[src/rtl/video_bank_scheduler.sv]
// -----------------------------------------------------------------------------
// video_bank_scheduler
// Ping-pong controller for the two video frame banks. The VGA path reads one
// bank while the SPI acquisition path fills the other; banks are exchanged
// only on a vertical-sync boundary once the new image has been shown for
// REPEAT display frames and the next image is complete. A late image is
// handled by repeating the current one (underrun) and retrying next vsync.
//
// Optional build macro: VIDEO_BANK_UNDERRUN_CNT_EN
//   When defined, adds output underrun_count[7:0], a saturating count of
//   underrun vsyncs since the last playback start.
//
// Reset is asynchronous on assertion; release is expected to be synchronised
// to CLK_40 by the surrounding reset tree.
// -----------------------------------------------------------------------------
module video_bank_scheduler #(
  parameter int REPEAT   = 2,
  parameter int REPEAT_W = 4
) (
  input  logic       CLK_40,
  input  logic       reset_n,
  input  logic       init,
  input  logic       stop,
  input  logic       vsync_pulse,
  input  logic       video_data_ready,
  output logic       start_req,
  output logic       read_bank1,
  output logic       read_bank2,
  output logic       write_bank1,
  output logic       write_bank2,
  output logic [3:0] bank_counter,
  output logic       playing
`ifdef VIDEO_BANK_UNDERRUN_CNT_EN
  ,
  output logic [7:0] underrun_count
`endif
);

  // Last value of the repeat counter before a swap becomes due.
  localparam logic [REPEAT_W-1:0] REP_LAST = REPEAT_W'(REPEAT - 1);
  localparam logic [REPEAT_W-1:0] REP_ONE  = REPEAT_W'(1);

  typedef enum logic [1:0] {
    IDLE    = 2'd0,
    FILL    = 2'd1,
    WAIT_VS = 2'd2,
    RUN     = 2'd3
  } state_t;

  // Registered state and outputs.
  state_t                state_r;
  logic                  cur_r;       // 0: bank1 is displayed, 1: bank2 is displayed
  logic                  filled_r;    // write bank holds a complete next image
  logic [REPEAT_W-1:0]   rep_cnt_r;   // vsyncs already spent on the current image
  logic [3:0]            bank_cnt_r;
  logic                  start_r;
  logic                  rd1_r;
  logic                  rd2_r;
  logic                  wr1_r;
  logic                  wr2_r;
  logic                  playing_r;

  // Next-state values.
  state_t                state_s;
  logic                  cur_s;
  logic                  filled_s;
  logic [REPEAT_W-1:0]   rep_cnt_s;
  logic [3:0]            bank_cnt_s;
  logic                  start_s;
  logic                  rd1_s;
  logic                  rd2_s;
  logic                  wr1_s;
  logic                  wr2_s;
  logic                  playing_s;

  // A ready pulse in the same cycle as a vsync counts as already filled.
  logic                  ready_s;
  assign ready_s = filled_r | video_data_ready;

  // State register and all registered outputs.
  always_ff @(posedge CLK_40 or negedge reset_n) begin
    if (!reset_n) begin
      state_r    <= IDLE;
      cur_r      <= 1'b0;
      filled_r   <= 1'b0;
      rep_cnt_r  <= '0;
      bank_cnt_r <= 4'd0;
      start_r    <= 1'b0;
      rd1_r      <= 1'b0;
      rd2_r      <= 1'b0;
      wr1_r      <= 1'b0;
      wr2_r      <= 1'b0;
      playing_r  <= 1'b0;
    end else begin
      state_r    <= state_s;
      cur_r      <= cur_s;
      filled_r   <= filled_s;
      rep_cnt_r  <= rep_cnt_s;
      bank_cnt_r <= bank_cnt_s;
      start_r    <= start_s;
      rd1_r      <= rd1_s;
      rd2_r      <= rd2_s;
      wr1_r      <= wr1_s;
      wr2_r      <= wr2_s;
      playing_r  <= playing_s;
    end
  end

  // Next-state, bank-select and fetch-request decode.
  always_comb begin
    state_s    = state_r;
    cur_s      = cur_r;
    filled_s   = filled_r;
    rep_cnt_s  = rep_cnt_r;
    bank_cnt_s = bank_cnt_r;
    start_s    = 1'b0;
    rd1_s      = rd1_r;
    rd2_s      = rd2_r;
    wr1_s      = wr1_r;
    wr2_s      = wr2_r;

    case (state_r)
      IDLE: begin
        if (init) begin
          // First image always goes into bank1.
          state_s   = FILL;
          cur_s     = 1'b0;
          filled_s  = 1'b0;
          rep_cnt_s = '0;
          rd1_s     = 1'b0;
          rd2_s     = 1'b0;
          wr1_s     = 1'b1;
          wr2_s     = 1'b0;
          start_s   = 1'b1;
        end else begin
          state_s = IDLE;
          rd1_s   = 1'b0;
          rd2_s   = 1'b0;
          wr1_s   = 1'b0;
          wr2_s   = 1'b0;
        end
      end

      FILL: begin
        if (video_data_ready) begin
          state_s = WAIT_VS;
          wr1_s   = 1'b0;
        end else begin
          state_s = FILL;
        end
      end

      WAIT_VS: begin
        if (vsync_pulse) begin
          // Show bank1, start fetching the second image into bank2.
          state_s    = RUN;
          cur_s      = 1'b0;
          rd1_s      = 1'b1;
          rd2_s      = 1'b0;
          wr1_s      = 1'b0;
          wr2_s      = 1'b1;
          start_s    = 1'b1;
          rep_cnt_s  = '0;
          filled_s   = 1'b0;
          bank_cnt_s = bank_cnt_r + 4'd1;
        end else begin
          state_s = WAIT_VS;
        end
      end

      RUN: begin
        if (!vsync_pulse) begin
          filled_s = ready_s;
        end else if (rep_cnt_r < REP_LAST) begin
          // Current image still owes display frames.
          rep_cnt_s = rep_cnt_r + REP_ONE;
          filled_s  = ready_s;
        end else if (ready_s && !stop) begin
          // Exchange roles: the freshly filled bank becomes the read bank.
          cur_s      = ~cur_r;
          rd1_s      = cur_r;
          rd2_s      = ~cur_r;
          wr1_s      = ~cur_r;
          wr2_s      = cur_r;
          start_s    = 1'b1;
          filled_s   = 1'b0;
          rep_cnt_s  = '0;
          bank_cnt_s = bank_cnt_r + 4'd1;
        end else if (stop) begin
          state_s   = IDLE;
          rd1_s     = 1'b0;
          rd2_s     = 1'b0;
          wr1_s     = 1'b0;
          wr2_s     = 1'b0;
          filled_s  = 1'b0;
          rep_cnt_s = '0;
        end else begin
          // Underrun: keep showing the current image, swap stays due.
          rep_cnt_s = REP_LAST;
          filled_s  = 1'b0;
        end
      end

      default: begin
        state_s   = IDLE;
        cur_s     = 1'b0;
        filled_s  = 1'b0;
        rep_cnt_s = '0;
        rd1_s     = 1'b0;
        rd2_s     = 1'b0;
        wr1_s     = 1'b0;
        wr2_s     = 1'b0;
      end
    endcase

    playing_s = (state_s == WAIT_VS) || (state_s == RUN);
  end

  assign start_req    = start_r;
  assign read_bank1   = rd1_r;
  assign read_bank2   = rd2_r;
  assign write_bank1  = wr1_r;
  assign write_bank2  = wr2_r;
  assign bank_counter = bank_cnt_r;
  assign playing      = playing_r;

`ifdef VIDEO_BANK_UNDERRUN_CNT_EN
  logic [7:0] und_cnt_r;
  logic       underrun_s;
  logic       restart_s;

  // Detect the underrun vsync and the playback-start event.
  always_comb begin
    underrun_s = 1'b0;
    restart_s  = 1'b0;
    if ((state_r == RUN) && vsync_pulse && (rep_cnt_r == REP_LAST) && !ready_s && !stop) begin
      underrun_s = 1'b1;
    end else begin
      underrun_s = 1'b0;
    end
    if ((state_r == IDLE) && init) begin
      restart_s = 1'b1;
    end else begin
      restart_s = 1'b0;
    end
  end

  // Saturating underrun counter, cleared when playback starts.
  always_ff @(posedge CLK_40 or negedge reset_n) begin
    if (!reset_n) begin
      und_cnt_r <= 8'd0;
    end else if (restart_s) begin
      und_cnt_r <= 8'd0;
    end else if (underrun_s && (und_cnt_r != 8'hFF)) begin
      und_cnt_r <= und_cnt_r + 8'd1;
    end
  end

  assign underrun_count = und_cnt_r;
`endif

endmodule

[config.mk]
export PLATFORM = asap7
export DESIGN_NAME = video_bank_scheduler
export DESIGN_NICKNAME = d
export VERILOG_FILES = /design/src/rtl/video_bank_scheduler.sv
export SDC_FILE = /design/constraint.sdc
export NUM_CORES = 1
export LEC_CHECK = 0
export BUFFER_PORTS_ARGS = -buffer_cell BUFx3_ASAP7_75t_R
export CAP_MARGIN = 40
export CORE_MARGIN = 0.75
export CORE_UTILIZATION = 50
export CORNER = BC
export CTS_CLUSTER_DIAMETER = 10
export CTS_CLUSTER_SIZE = 30
export DETAILED_ROUTE_END_ITERATION = 12
export PLACE_DENSITY = 0.84
export SETUP_SLACK_MARGIN = 30.0
export SYNTH_ARGS = -nofsm -noshare
export SYNTH_HDL_FRONTEND = slang
export SYNTH_SLANG_ARGS = --single-unit
[constraint.sdc]
# times in ps, capacitances in fF
create_clock -name CLK_40 -period 240 [get_ports CLK_40]
set_input_delay 24 -clock CLK_40 [delete_from_list [all_inputs] [get_ports CLK_40]]
set_output_delay 24 -clock CLK_40 [all_outputs]
set_load 2 [all_outputs]
[asap7_excerpts/config.mk]
# Excerpt of asap7/config.mk
# A value set with ?= is a default, which the design's own settings replace.
export DONT_USE_CELLS          = *x1p*_ASAP7* *xp*_ASAP7*
export DONT_USE_CELLS          += SDF* ICG*
export IO_PLACER_H             ?= M4
export IO_PLACER_V             ?= M5
export MIN_ROUTING_LAYER       ?= M2
export MIN_CLK_ROUTING_LAYER   ?= M4
export MAX_ROUTING_LAYER       ?= M7
[asap7_excerpts/tech.lef]
# Excerpt of asap7/lef/asap7_tech_1x_201209.lef
LAYER M1
  TYPE ROUTING ;
  DIRECTION VERTICAL ;
  PITCH 0.036 ;
  WIDTH 0.018 ;
END M1
LAYER M2
  TYPE ROUTING ;
  DIRECTION HORIZONTAL ;
  WIDTH 0.018 ;
  PITCH 0.045 0.036 ;
END M2
LAYER M3
  TYPE ROUTING ;
  DIRECTION VERTICAL ;
  PITCH 0.036 ;
  WIDTH 0.018 ;
END M3
LAYER M4
  TYPE ROUTING ;
  DIRECTION HORIZONTAL ;
  PITCH 0.048 ;
  WIDTH 0.024 ;
END M4
LAYER M5
  TYPE ROUTING ;
  DIRECTION VERTICAL ;
  PITCH 0.048 ;
  WIDTH 0.024 ;
END M5
LAYER M6
  TYPE ROUTING ;
  DIRECTION HORIZONTAL ;
  PITCH 0.064 ;
  WIDTH 0.032 ;
END M6
LAYER M7
  TYPE ROUTING ;
  DIRECTION VERTICAL ;
  PITCH 0.064 ;
  WIDTH 0.032 ;
  TYPE ROUTING ;
  DIRECTION VERTICAL ;
END M7
# Excerpt of asap7/lef/asap7sc7p5t_28_R_1x_220121a.lef
SITE asap7sc7p5t
  CLASS CORE ;
  SIZE 0.054 BY 0.270 ;
END asap7sc7p5t
[asap7_excerpts/setRC.tcl]
# Excerpt of asap7/setRC.tcl
# Resistance in kohm and capacitance in fF, per um of wire. Final timing uses extracted values instead.
set_layer_rc -layer M2 -resistance 4.62311E-02 -capacitance 1.84542E-01
set_layer_rc -layer M3 -resistance 3.63251E-02 -capacitance 1.53955E-01
set_layer_rc -layer M4 -resistance 2.03083E-02 -capacitance 1.89434E-01
set_layer_rc -layer M5 -resistance 1.93005E-02 -capacitance 1.71593E-01
set_layer_rc -layer M6 -resistance 1.18619E-02 -capacitance 1.76146E-01
set_layer_rc -layer M7 -resistance 1.25311E-02 -capacitance 1.47030E-01
set_wire_rc -signal -resistance 3.23151E-02 -capacitance 1.73323E-01
set_wire_rc -clock -resistance 5.13971E-02 -capacitance 1.44549E-01
[asap7_excerpts/cells.lib]
/* Parts of the Liberty data used for synthesis and timing (excerpt, values as in the source).
   Cells: for some kinds of gate, the type with the most total area after synthesis of the first
   run. Some cells of the worst setup path after synthesis of the first run are included. Delay
   tables are given for some arcs of that path. Of an arc's conditions, only those that set its
   delay on the path are kept. Further tables are examples, with their first few index points only.
   Units and nominal conditions, the same in each file, are given once. Everything else is left out.
   */
/* asap7/lib/NLDM/asap7sc7p5t_AO_RVT_FF_nldm_211120.lib.gz */
library (asap7sc7p5t_AO_RVT_FF_nldm_211120) {
  delay_model : table_lookup;
  capacitive_load_unit (1,ff);
  leakage_power_unit : "1pW";
  time_unit : "1ps";
  voltage_unit : "1V";
  nom_temperature : 0;
  nom_voltage : 0.77;
  operating_conditions (PVT_0P77V_0C) {
    process : 1;
    temperature : 0;
    voltage : 0.77;
  }
  lu_table_template (delay_template_7x7_x1) {
    variable_1 : input_net_transition;
    variable_2 : total_output_net_capacitance;
  }
  cell (AO21x1_ASAP7_75t_R) {
    area : 0.08748;
    leakage_power () {
      value : 82.0151;
    }
    pin (Y) {
      direction : output;
      function : "(A1 * A2) + (B)";
    }
    pin (A1) {
      direction : input;
      capacitance : 0.620008;
    }
    pin (A2) {
      direction : input;
      capacitance : 0.634173;
    }
    pin (B) {
      direction : input;
      capacitance : 0.634463;
    }
  }
  cell (AO32x1_ASAP7_75t_R) {
    area : 0.11664;
    pin (Y) {
      direction : output;
      function : "(A1 * A2 * A3) + (B1 * B2)";
      timing () {
        related_pin : "B1";
        timing_sense : positive_unate;
        timing_type : combinational;
        when : "(A1 * A2 * !A3 * B2)";
        cell_fall (delay_template_7x7_x1) {
          index_1 ("5, 10, 20, 40, 80, 160, 320");
          index_2 ("0.72, 1.44, 2.88, 5.76, 11.52, 23.04, 46.08");
          values ( \
            "20.4311, 22.8672, 26.9813, 34.2047, 47.7823, 74.5091, 127.778", \
            "21.7358, 24.1981, 28.2935, 35.5309, 49.246, 76.0279, 129.189", \
            "24.8288, 27.2882, 31.3918, 38.6224, 52.2171, 78.9427, 132.216", \
            "30.4874, 32.9445, 36.994, 44.3208, 57.8847, 84.6183, 137.905", \
            "38.0881, 40.7153, 44.9791, 52.3462, 66.1005, 92.9398, 146.157", \
            "49.0843, 51.9685, 56.4631, 63.9756, 77.723, 104.491, 158.068", \
            "64.5204, 67.8413, 72.8193, 80.6986, 94.5604, 121.354, 174.719" \
          );
        }
      }
    }
    pin (A1) {
      direction : input;
      capacitance : 0.555933;
    }
    pin (A2) {
      direction : input;
      capacitance : 0.469737;
    }
    pin (A3) {
      direction : input;
      capacitance : 0.517448;
    }
    pin (B1) {
      direction : input;
      capacitance : 0.485909;
    }
    pin (B2) {
      direction : input;
      capacitance : 0.443089;
    }
  }
}
/* asap7/lib/NLDM/asap7sc7p5t_INVBUF_RVT_FF_nldm_220122.lib.gz */
library (asap7sc7p5t_INVBUF_RVT_FF_nldm_211120) {
  cell (INVx1_ASAP7_75t_R) {
    area : 0.04374;
    leakage_power () {
      value : 32.6162;
    }
    pin (Y) {
      direction : output;
      function : "!A";
    }
    pin (A) {
      direction : input;
      capacitance : 0.683716;
    }
  }
}
/* asap7/lib/NLDM/asap7sc7p5t_OA_RVT_FF_nldm_211120.lib.gz */
library (asap7sc7p5t_OA_RVT_FF_nldm_211120) {
  lu_table_template (delay_template_7x7_x1) {
    variable_1 : input_net_transition;
    variable_2 : total_output_net_capacitance;
  }
  cell (OAI21x1_ASAP7_75t_R) {
    area : 0.11664;
    pin (Y) {
      direction : output;
      function : "(!A1 * !A2) + (!B)";
      timing () {
        related_pin : "A2";
        timing_sense : negative_unate;
        timing_type : combinational;
        cell_rise (delay_template_7x7_x1) {
          index_1 ("5, 10, 20, 40, 80, 160, 320");
          index_2 ("0.72, 1.44, 2.88, 5.76, 11.52, 23.04, 46.08");
          values ( \
            "7.62249, 9.5004, 13.1941, 20.5259, 35.1274, 64.3086, 122.646", \
            "8.79694, 10.7015, 14.4116, 21.754, 36.3768, 65.5727, 123.861", \
            "10.6223, 12.7978, 16.8088, 24.1873, 38.8103, 68.0325, 126.366", \
            "13.2696, 15.9262, 20.5735, 28.794, 43.4584, 72.717, 131.206", \
            "17.2274, 20.5181, 26.2519, 36.0986, 52.9224, 82.4706, 140.835", \
            "23.354, 27.4966, 34.5892, 46.7621, 66.4664, 100.974, 160.968", \
            "32.9131, 38.2257, 47.4283, 62.7154, 87.3468, 128.026, 197.173" \
          );
        }
      }
    }
    pin (A1) {
      direction : input;
      capacitance : 1.23921;
    }
    pin (A2) {
      direction : input;
      capacitance : 1.07892;
    }
    pin (B) {
      direction : input;
      capacitance : 1.37889;
    }
  }
}
/* asap7/lib/NLDM/asap7sc7p5t_SEQ_RVT_FF_nldm_220123.lib */
library (asap7sc7p5t_SEQ_RVT_FF_nldm_220123) {
  power_lut_template (passive_power_template_7x1) {
    variable_1 : input_transition_time;
  }
  cell (DFFASRHQNx1_ASAP7_75t_R) {
    area : 0.37908;
    leakage_power () {
      value : 190.671;
    }
    pin (QN) {
      direction : output;
      function : "IQN";
    }
    pin (CLK) {
      direction : input;
      capacitance : 0.503152;
      internal_power () {
        when : "(!D * !RESETN * !SETN * !QN)";
        rise_power (passive_power_template_7x1) {
          index_1 ("5, 10");
          values ( \
            "0.3345, 0.32966" \
          );
        }
      }
    }
    pin (D) {
      direction : input;
      capacitance : 0.623429;
    }
    pin (RESETN) {
      direction : input;
      capacitance : 0.802909;
    }
    pin (SETN) {
      direction : input;
      capacitance : 1.16446;
    }
    ff (IQN,IQNN) {
      clear : "!SETN";
      clocked_on : "CLK";
      next_state : "!D";
      preset : "!RESETN";
    }
  }
}
# [Use of the excerpt's cells after synthesis of the first run]
[synth_cell_usage] cell="DFFASRHQNx1" count=13 total_area_um2=4.928
[synth_cell_usage] cell="INVx1" count=15 total_area_um2=0.656
[synth_cell_usage] cell="AO21x1" count=7 total_area_um2=0.612
[synth_cell_usage] cell="OAI21x1" count=4 total_area_um2=0.467
[synth_cell_usage] cell="AO32x1" count=2 total_area_um2=0.233
[synth_cell_usage] cell="other types (27)" count=41 total_area_um2=4.841
[synth_cell_usage] cell="total" count=82 total_area_um2=11.737

# [Worst setup path after synthesis of the first run, arc by arc]
# No wires, ideal clock.
[synth_path_start] path_kind="reg-to-reg" launch_clk_at_ps=0.0
[synth_arcs] cell="DFFASRHQNx1" arc="CLK->QN" edges="rise->fall" input_transition_ps=0.0 load_fF=4.79 cell_delay_ps=51.6 t_out_ps=51.6
[synth_arcs] cell="OR2x6" arc="B->Y" edges="fall->fall" input_transition_ps=35.9 load_fF=4.23 cell_delay_ps=25.9 t_out_ps=77.5
[synth_arcs] cell="OA21x2" arc="B->Y" edges="fall->fall" input_transition_ps=9.8 load_fF=2.90 cell_delay_ps=16.3 t_out_ps=93.8
[synth_arcs] cell="AO32x1" arc="B1->Y" edges="fall->fall" input_transition_ps=11.8 load_fF=1.33 cell_delay_ps=24.4 t_out_ps=118.2
[synth_arcs] cell="BUFx6f" arc="A->Y" edges="fall->fall" input_transition_ps=11.6 load_fF=1.70 cell_delay_ps=13.2 t_out_ps=131.4
[synth_arcs] cell="OAI21x1" arc="A2->Y" edges="fall->rise" input_transition_ps=4.9 load_fF=0.62 cell_delay_ps=7.3 t_out_ps=138.7
[synth_path_end] arrival_ps=138.7 t_required_ps=224.6 path_slack_ps=85.9

==> run summary, run 1 <==
Simple-gate share of the synthesized area - 12.8%
Final setup margin - 63.1 ps
Cts repair resizes - 0
Core area - 22.1 um^2
Pint - 313 uW
Die ar. - 40.2 um^2
CTS Sinks - 13
Reg2reg start - playing$_DFF_PN0_
RSZ-0062 raised after global routing - false
DRT antenna net count - 0
WP buf/inv - 1
Synth top area cells - DFFASRHQNx1 42%, INVx1 5.6%, AO21x1 5.2%
Min-Delay Path Class - in2async
Synthesized instance count - 82
Area delta synth->final - 25.6%
Net Sw Power - 212 uW
Skew final - 2.26 ps
DRC - 0
Worst path max stage delay - 76 ps
Vias in the first global route - 863
Clk network pwr share - 9.4%
Synth top area share - 42.0%
Clk slew on worst S/H paths - 18 ps
Synth warnings - 1
Max-cap viol count - 0
Setup slack at placement - 67.8 ps
Part of the power in registers - 34.5%
Die Y-Extent - 6.34 um
Global placer's final weighted congestion - 0.559
Cell Area, Synth - 11.7 um^2
Final period util - 73.7%
CP Capture Type - register
Sw Ratio - 40.4%
Sequential share of the synthesized area - 42.0%
Critical Path Source - playing$_DFF_PN0_
# diodes - 0
Num rows - 17
Max clock buf depth - 2
Fmax - 5.65 GHz
Fin nets - 120
Critical Path RT - 257 ps
Status - complete, no violations
Slew Viols, Final - 0
Async S/R FF share, synth - 100%
Worst slew pin tran - 81.2 ps
Worst-Skew Late Latency - 31 ps
Tot GR Track Use - 6.85%
CTS root buffer - BUFx2
Avg Synthesized Cell Area - 0.143 um^2
Crit-path cells - INVx4 -> AND2x2 -> OA211x2 -> XNOR2x1
Largest family of logic cells by synthesized area - compound AO/OA/AOI/OAI gates
Final total power - 525 uW
Routed len/inst - 1.40 um
Starting Density - 53.2%
CP top delay family - flip-flops
Setup TNS - 0 ps
# setup viols final - 0
Area leader, netlist - DFFASRHQNx1
PortBufs - 15
Layout cell share with drive strength beyond 1 - 36.3%
Largest net degree at the start of global routing - 14
First-pass GRT wire length - 348 um
Synth Register Bits - 13
Final worst path period need - 177 ps
Via count - 877
Worst reg-to-reg setup slack - 63 ps
Slew margin rel. - 74.6%
Post-synth cell types - 32
CTS tree - built
Slowest CP cell - DFFASRHQNx1
Via density - 5.97
TritonRoute pass-1 iters - 3
DP HPWL - 157 um
Max VDD drop - 10.7 mV
Crit Path Category - reg2reg
DR iter-0 viols - 14
Post-synthesis adder-cell area fraction - 0%
Power per Cell Area - 35600 nW/um^2
Die width - 6.34 um
Finished Layout Cells - 147
Post-synthesis compound-gate area fraction - 29.2%
Worst path arrival time - 194 ps
IO Count - 16
CP Launch Type - register
Final hold violation count - 0
Gate power share - 56.1%
DP Cell Count - 140
H-tree depth - 1
XOR/XNOR Fraction of Synth Area - 5.71%
Grt ovf - 0
Commonest register cell after synthesis - DFFASRHQNx1
DRT Wirelength - 206 um
Crit path max fanout - 12
CTS buffer count - 3
Leak - 0.00704 uW
worst min-delay path, cell delays in order:
cell and delay [ps]:
BUFx2 10, BUFx2 12, BUFx3 20
stage by stage:
| stage | hold WS (ps) | utilization, % | area, um^2 |
|---|---|---|---|
| floorplan | 7.10 | - | 12.3 |
| global placement | 28.4 | 64.5 | 14.2 |
| detailed placement | 28.4 | 64.5 | 14.2 |
| CTS | 10.3 | 66.8 | 14.7 |
| global route | 9.46 | 66.8 | 14.7 |
| finish | 11.1 | 66.8 | 14.7 |
area by class of cell:
type / instances / area (um^2)
repair buffers: 19 / 1.62
well taps: 34 / 0.991
fillers: 105 / 7.32
multi-input cells: 48 / 5.60
inverters: 16 / 0.744
tie cells: 13 / 0.569
flip-flops and latches: 13 / 4.93
clock buffers: 4 / 0.292
Yosys cell counts, types with 2 or more instances:
master / instances
INVx1: 15
DFFASRHQNx1: 13
AO21x1: 7
OA21x2: 5
OAI21x1: 4
OR3x1: 3
AO32x1: 2
AOI22x1: 2
NAND2x1: 2
OA211x2: 2
OAI22x1: 2
OR2x2: 2
OR4x1: 2
XNOR2x1: 2
XNOR2x2: 2
power groups by stage:
stage | clock network (uW) | logic, uW | registers [uW]
2_1_floorplan | 0 | 245 | 173
3_3_place_gp | 0 | 291 | 182
3_5_place_dp | 0 | 292 | 183
4_1_cts | 50.0 | 294 | 181
5_1_grt | 53.9 | 308 | 184
6_report | 49.4 | 294 | 181
what timing repair did:
item                                   in CTS  in global routing
hold buffers                                3                  0
endpoints found under the hold margin      13                  0
setup buffers                               0                  0
final timing paths:
| path | cells past startpoint | end |
|---|---|---|
| min in group CLK_40 | 3 | rep_cnt_r[0]$_DFFE_PN0P_ |
| setup reg to reg | 4 | bank_counter[1]$_DFFE_PN0P_ |
| max in group asynchronous | 4 | playing$_DFF_PN0_ |
| hold / removal | 3 | rep_cnt_r[0]$_DFFE_PN0P_ |
| hold reg to reg | 2 | bank_counter[3]$_DFFE_PN0P_ |
| setup / recovery | 4 | bank_counter[1]$_DFFE_PN0P_ |
layout by cell type, fill, tap and decap left out, types with 3 or more instances in the layout:
cell and instances:
AO21x1 7, BUFx2 7, BUFx3 16, DFFASRHQNx1 13, INVx1 15, OA21x2 5, OAI21x1 4, OR3x1 3
TIEHIx1 13
registers in the layout, indices dropped and copies added, names as in the netlist:
signal	cells
start_req	1
rep_cnt_r	1
write_bank2	1
playing	1
write_bank1	1
cur_r	1
bank_counter	4
filled_r	1
read_bank2	1
state_r	1
kinds of logic (layout without fill, tap and decap cells):
| group | Yosys count | after routing |
|---|---|---|
| DFF | 13 | 13 |
| other | 1 | 13 |
| xor gates and xnor gates | 4 | 4 |
| and+or+nand+nor | 15 | 15 |
| buffers and inverters | 20 | 39 |
| AOI/OAI and AO/OA | 29 | 29 |
routing by layer:
layer	up-vias	track usage, %	wire [um]
M2	480	14.1	67
M7	-	0	0
M5	0	3.01	7
M3	54	14.3	108
M4	13	1.98	23
M1	330	-	-
M6	0	0	0
Note: power is estimated with default switching activity, not from simulation.
==> inputs of run 2 (changes only) <==
Settings changed: CORE_UTILIZATION 50 to 49, PLACE_DENSITY 0.84 to 0.85.
Clock period 240 ps to 150 ps, I/O delays scaled along.
==> run 2 against run 1 <==
The run now ends with setup timing unresolved. Largest power group unchanged. Core utilization up 7.1 points. Clock power up 61%. Sequential share of layout area down 3.5 points. Critical path type unchanged.
==> run summary, run 2 (synthesized netlist as in run 1, its figures left out) <==
Status - finished with violations
Failing checks - setup timing
Tot GR Track Use - 7.62%
Critical Path RT - 169 ps
WHS Path Cells - 2
Global placer's final weighted congestion - 0.486
CTS Sinks - 13
Setup TNS - -1.70 ps
Die width - 6.39 um
Vias in the first global route - 862
Starting Density - 52.6%
CP Capture Type - register
Most common cell after layout, fill and taps aside - BUFx3
Max-cap viol count - 0
Final period util - 101%
CTS buffer count - 3
DR iter-0 viols - 17
Leak - 0.00856 uW
Via density - 5.83
First-pass GRT wire length - 388 um
Crit path max fanout - 7
Setup slack at placement - 0.326 ps
Final total power - 991 uW
Skew final - 1.71 ps
Reg2reg end - write_bank2$_DFFE_PN0P_
Reg2Reg Depth - 5
Slew margin rel. - 86.9%
Min-Delay Path Class - in2reg
Crit-path cells - BUFx6f -> INVx4 -> AND2x2 -> AO221x2 -> OA21x2
Slowest CP cell - DFFASRHQNx1
Worst-Skew Late Latency - 31 ps
Worst slew pin tran - 41.8 ps
# diodes - 0
Core area - 22.3 um^2
Num rows - 17
RSZ-0062 raised after global routing - true
Worst reg-to-reg setup slack - -0.9 ps
DRT Wirelength - 236 um
Slew Viols, Final - 0
Die ar. - 40.9 um^2
M3 GRT Util - 14.9%
Max clock buf depth - 2
CTS tree - built
TritonRoute pass-1 iters - 2
Hold path start - vsync_pulse
DP HPWL - 168 um
Area delta synth->final - 40.5%
GRT busiest layer - M2
Clk slew on worst S/H paths - 18 ps
Worst path max stage delay - 48 ps
Hold endpoint - start_req$_DFF_PN0_
DRC - 0
Largest net degree at the start of global routing - 14
# setup viols final - 3
Final setup margin - -0.913 ps
Worst path arrival time - 170 ps
Max reg flops - 4
Max VDD drop - 19.6 mV
PortBufs - 15
Reg2reg start - playing$_DFF_PN0_
Final worst path period need - 151 ps
Commonest cells after routing, fill and taps aside - 30 x BUFx3, 14 x INVx1, 13 x DFFASRHQNx1, 13 x TIEHIx1, 7 x AO21x1
Via count - 956
CP Launch Type - register
Die Y-Extent - 6.39 um
M2 usage - 16.3%
Fin nets - 137
Fmax - 6.63 GHz
Final hold violation count - 0
CTS root buffer - BUFx2
Layout cell share with drive strength beyond 1 - 45.4%
M4 Track Usage GR - 2.16%
IO Count - 16
H-tree depth - 1
Routed len/inst - 1.44 um
Util after Layout - 73.9%
Final hold slack - 5.47 ps
Power per Cell Area - 60100 nW/um^2
Grt ovf - 0
DRT antenna net count - 0
Crit Path Category - reg2reg
-- run 2: area by class of cell --
class                      count  area [um^2]
clock buffer                   4        0.292
tie                           13        0.569
sequential                    13         4.93
timing repair buffer          36         3.35
inverter                      16        0.758
fill                         109         5.82
multi-input combinational     48         5.60
tap                           34        0.991
-- run 2: worst max-delay path, delay by kind of cell (launching register included) --
family	cells	cell delay, ps
AND/OR/NAND/NOR	1	23
buffers and inverters	2	26
AO/OA/AOI/OAI	2	40
flip-flops	1	48
-- run 2: metrics by stage --
step	std cells	area, um^2
global route	164	16.5
CTS	162	16.3
finish	164	16.5
floorplan	94	12.3
detailed placement	150	15.2
global placement	150	15.2
-- run 2: repair_timing --
action | CTS | global route
hold endpoints to repair | 13 | 0
setup buffers | 6 | 2
hold buffers | 2 | 0
pin swaps | 7 | 3
setup endpoints to repair | 16 | 17
resized for setup | 5 | 0
-- run 2: report_power, final --
part           switching, uW  internal [uW]
registers               47.2            222
logic                    281            360
clock network           44.3           35.5
-- run 2: routing by layer --
layer	vias up	wire (um)
M7	-	0
M6	0	0
M5	0	12
M4	15	26
M3	72	112
M2	506	84
M1	363	-
-- run 2: how the worst max path moves through the flow --
stage / start / to / cells after the start
floorplan: playing$_DFF_PN0_ / cur_r$_DFFE_PN0P_ / 5
global placement: playing$_DFF_PN0_ / cur_r$_DFFE_PN0P_ / 5
detailed placement: playing$_DFF_PN0_ / cur_r$_DFFE_PN0P_ / 5
CTS: playing$_DFF_PN0_ / cur_r$_DFFE_PN0P_ / 5
global route: playing$_DFF_PN0_ / cur_r$_DFFE_PN0P_ / 5
finish: playing$_DFF_PN0_ / write_bank2$_DFFE_PN0P_ / 5
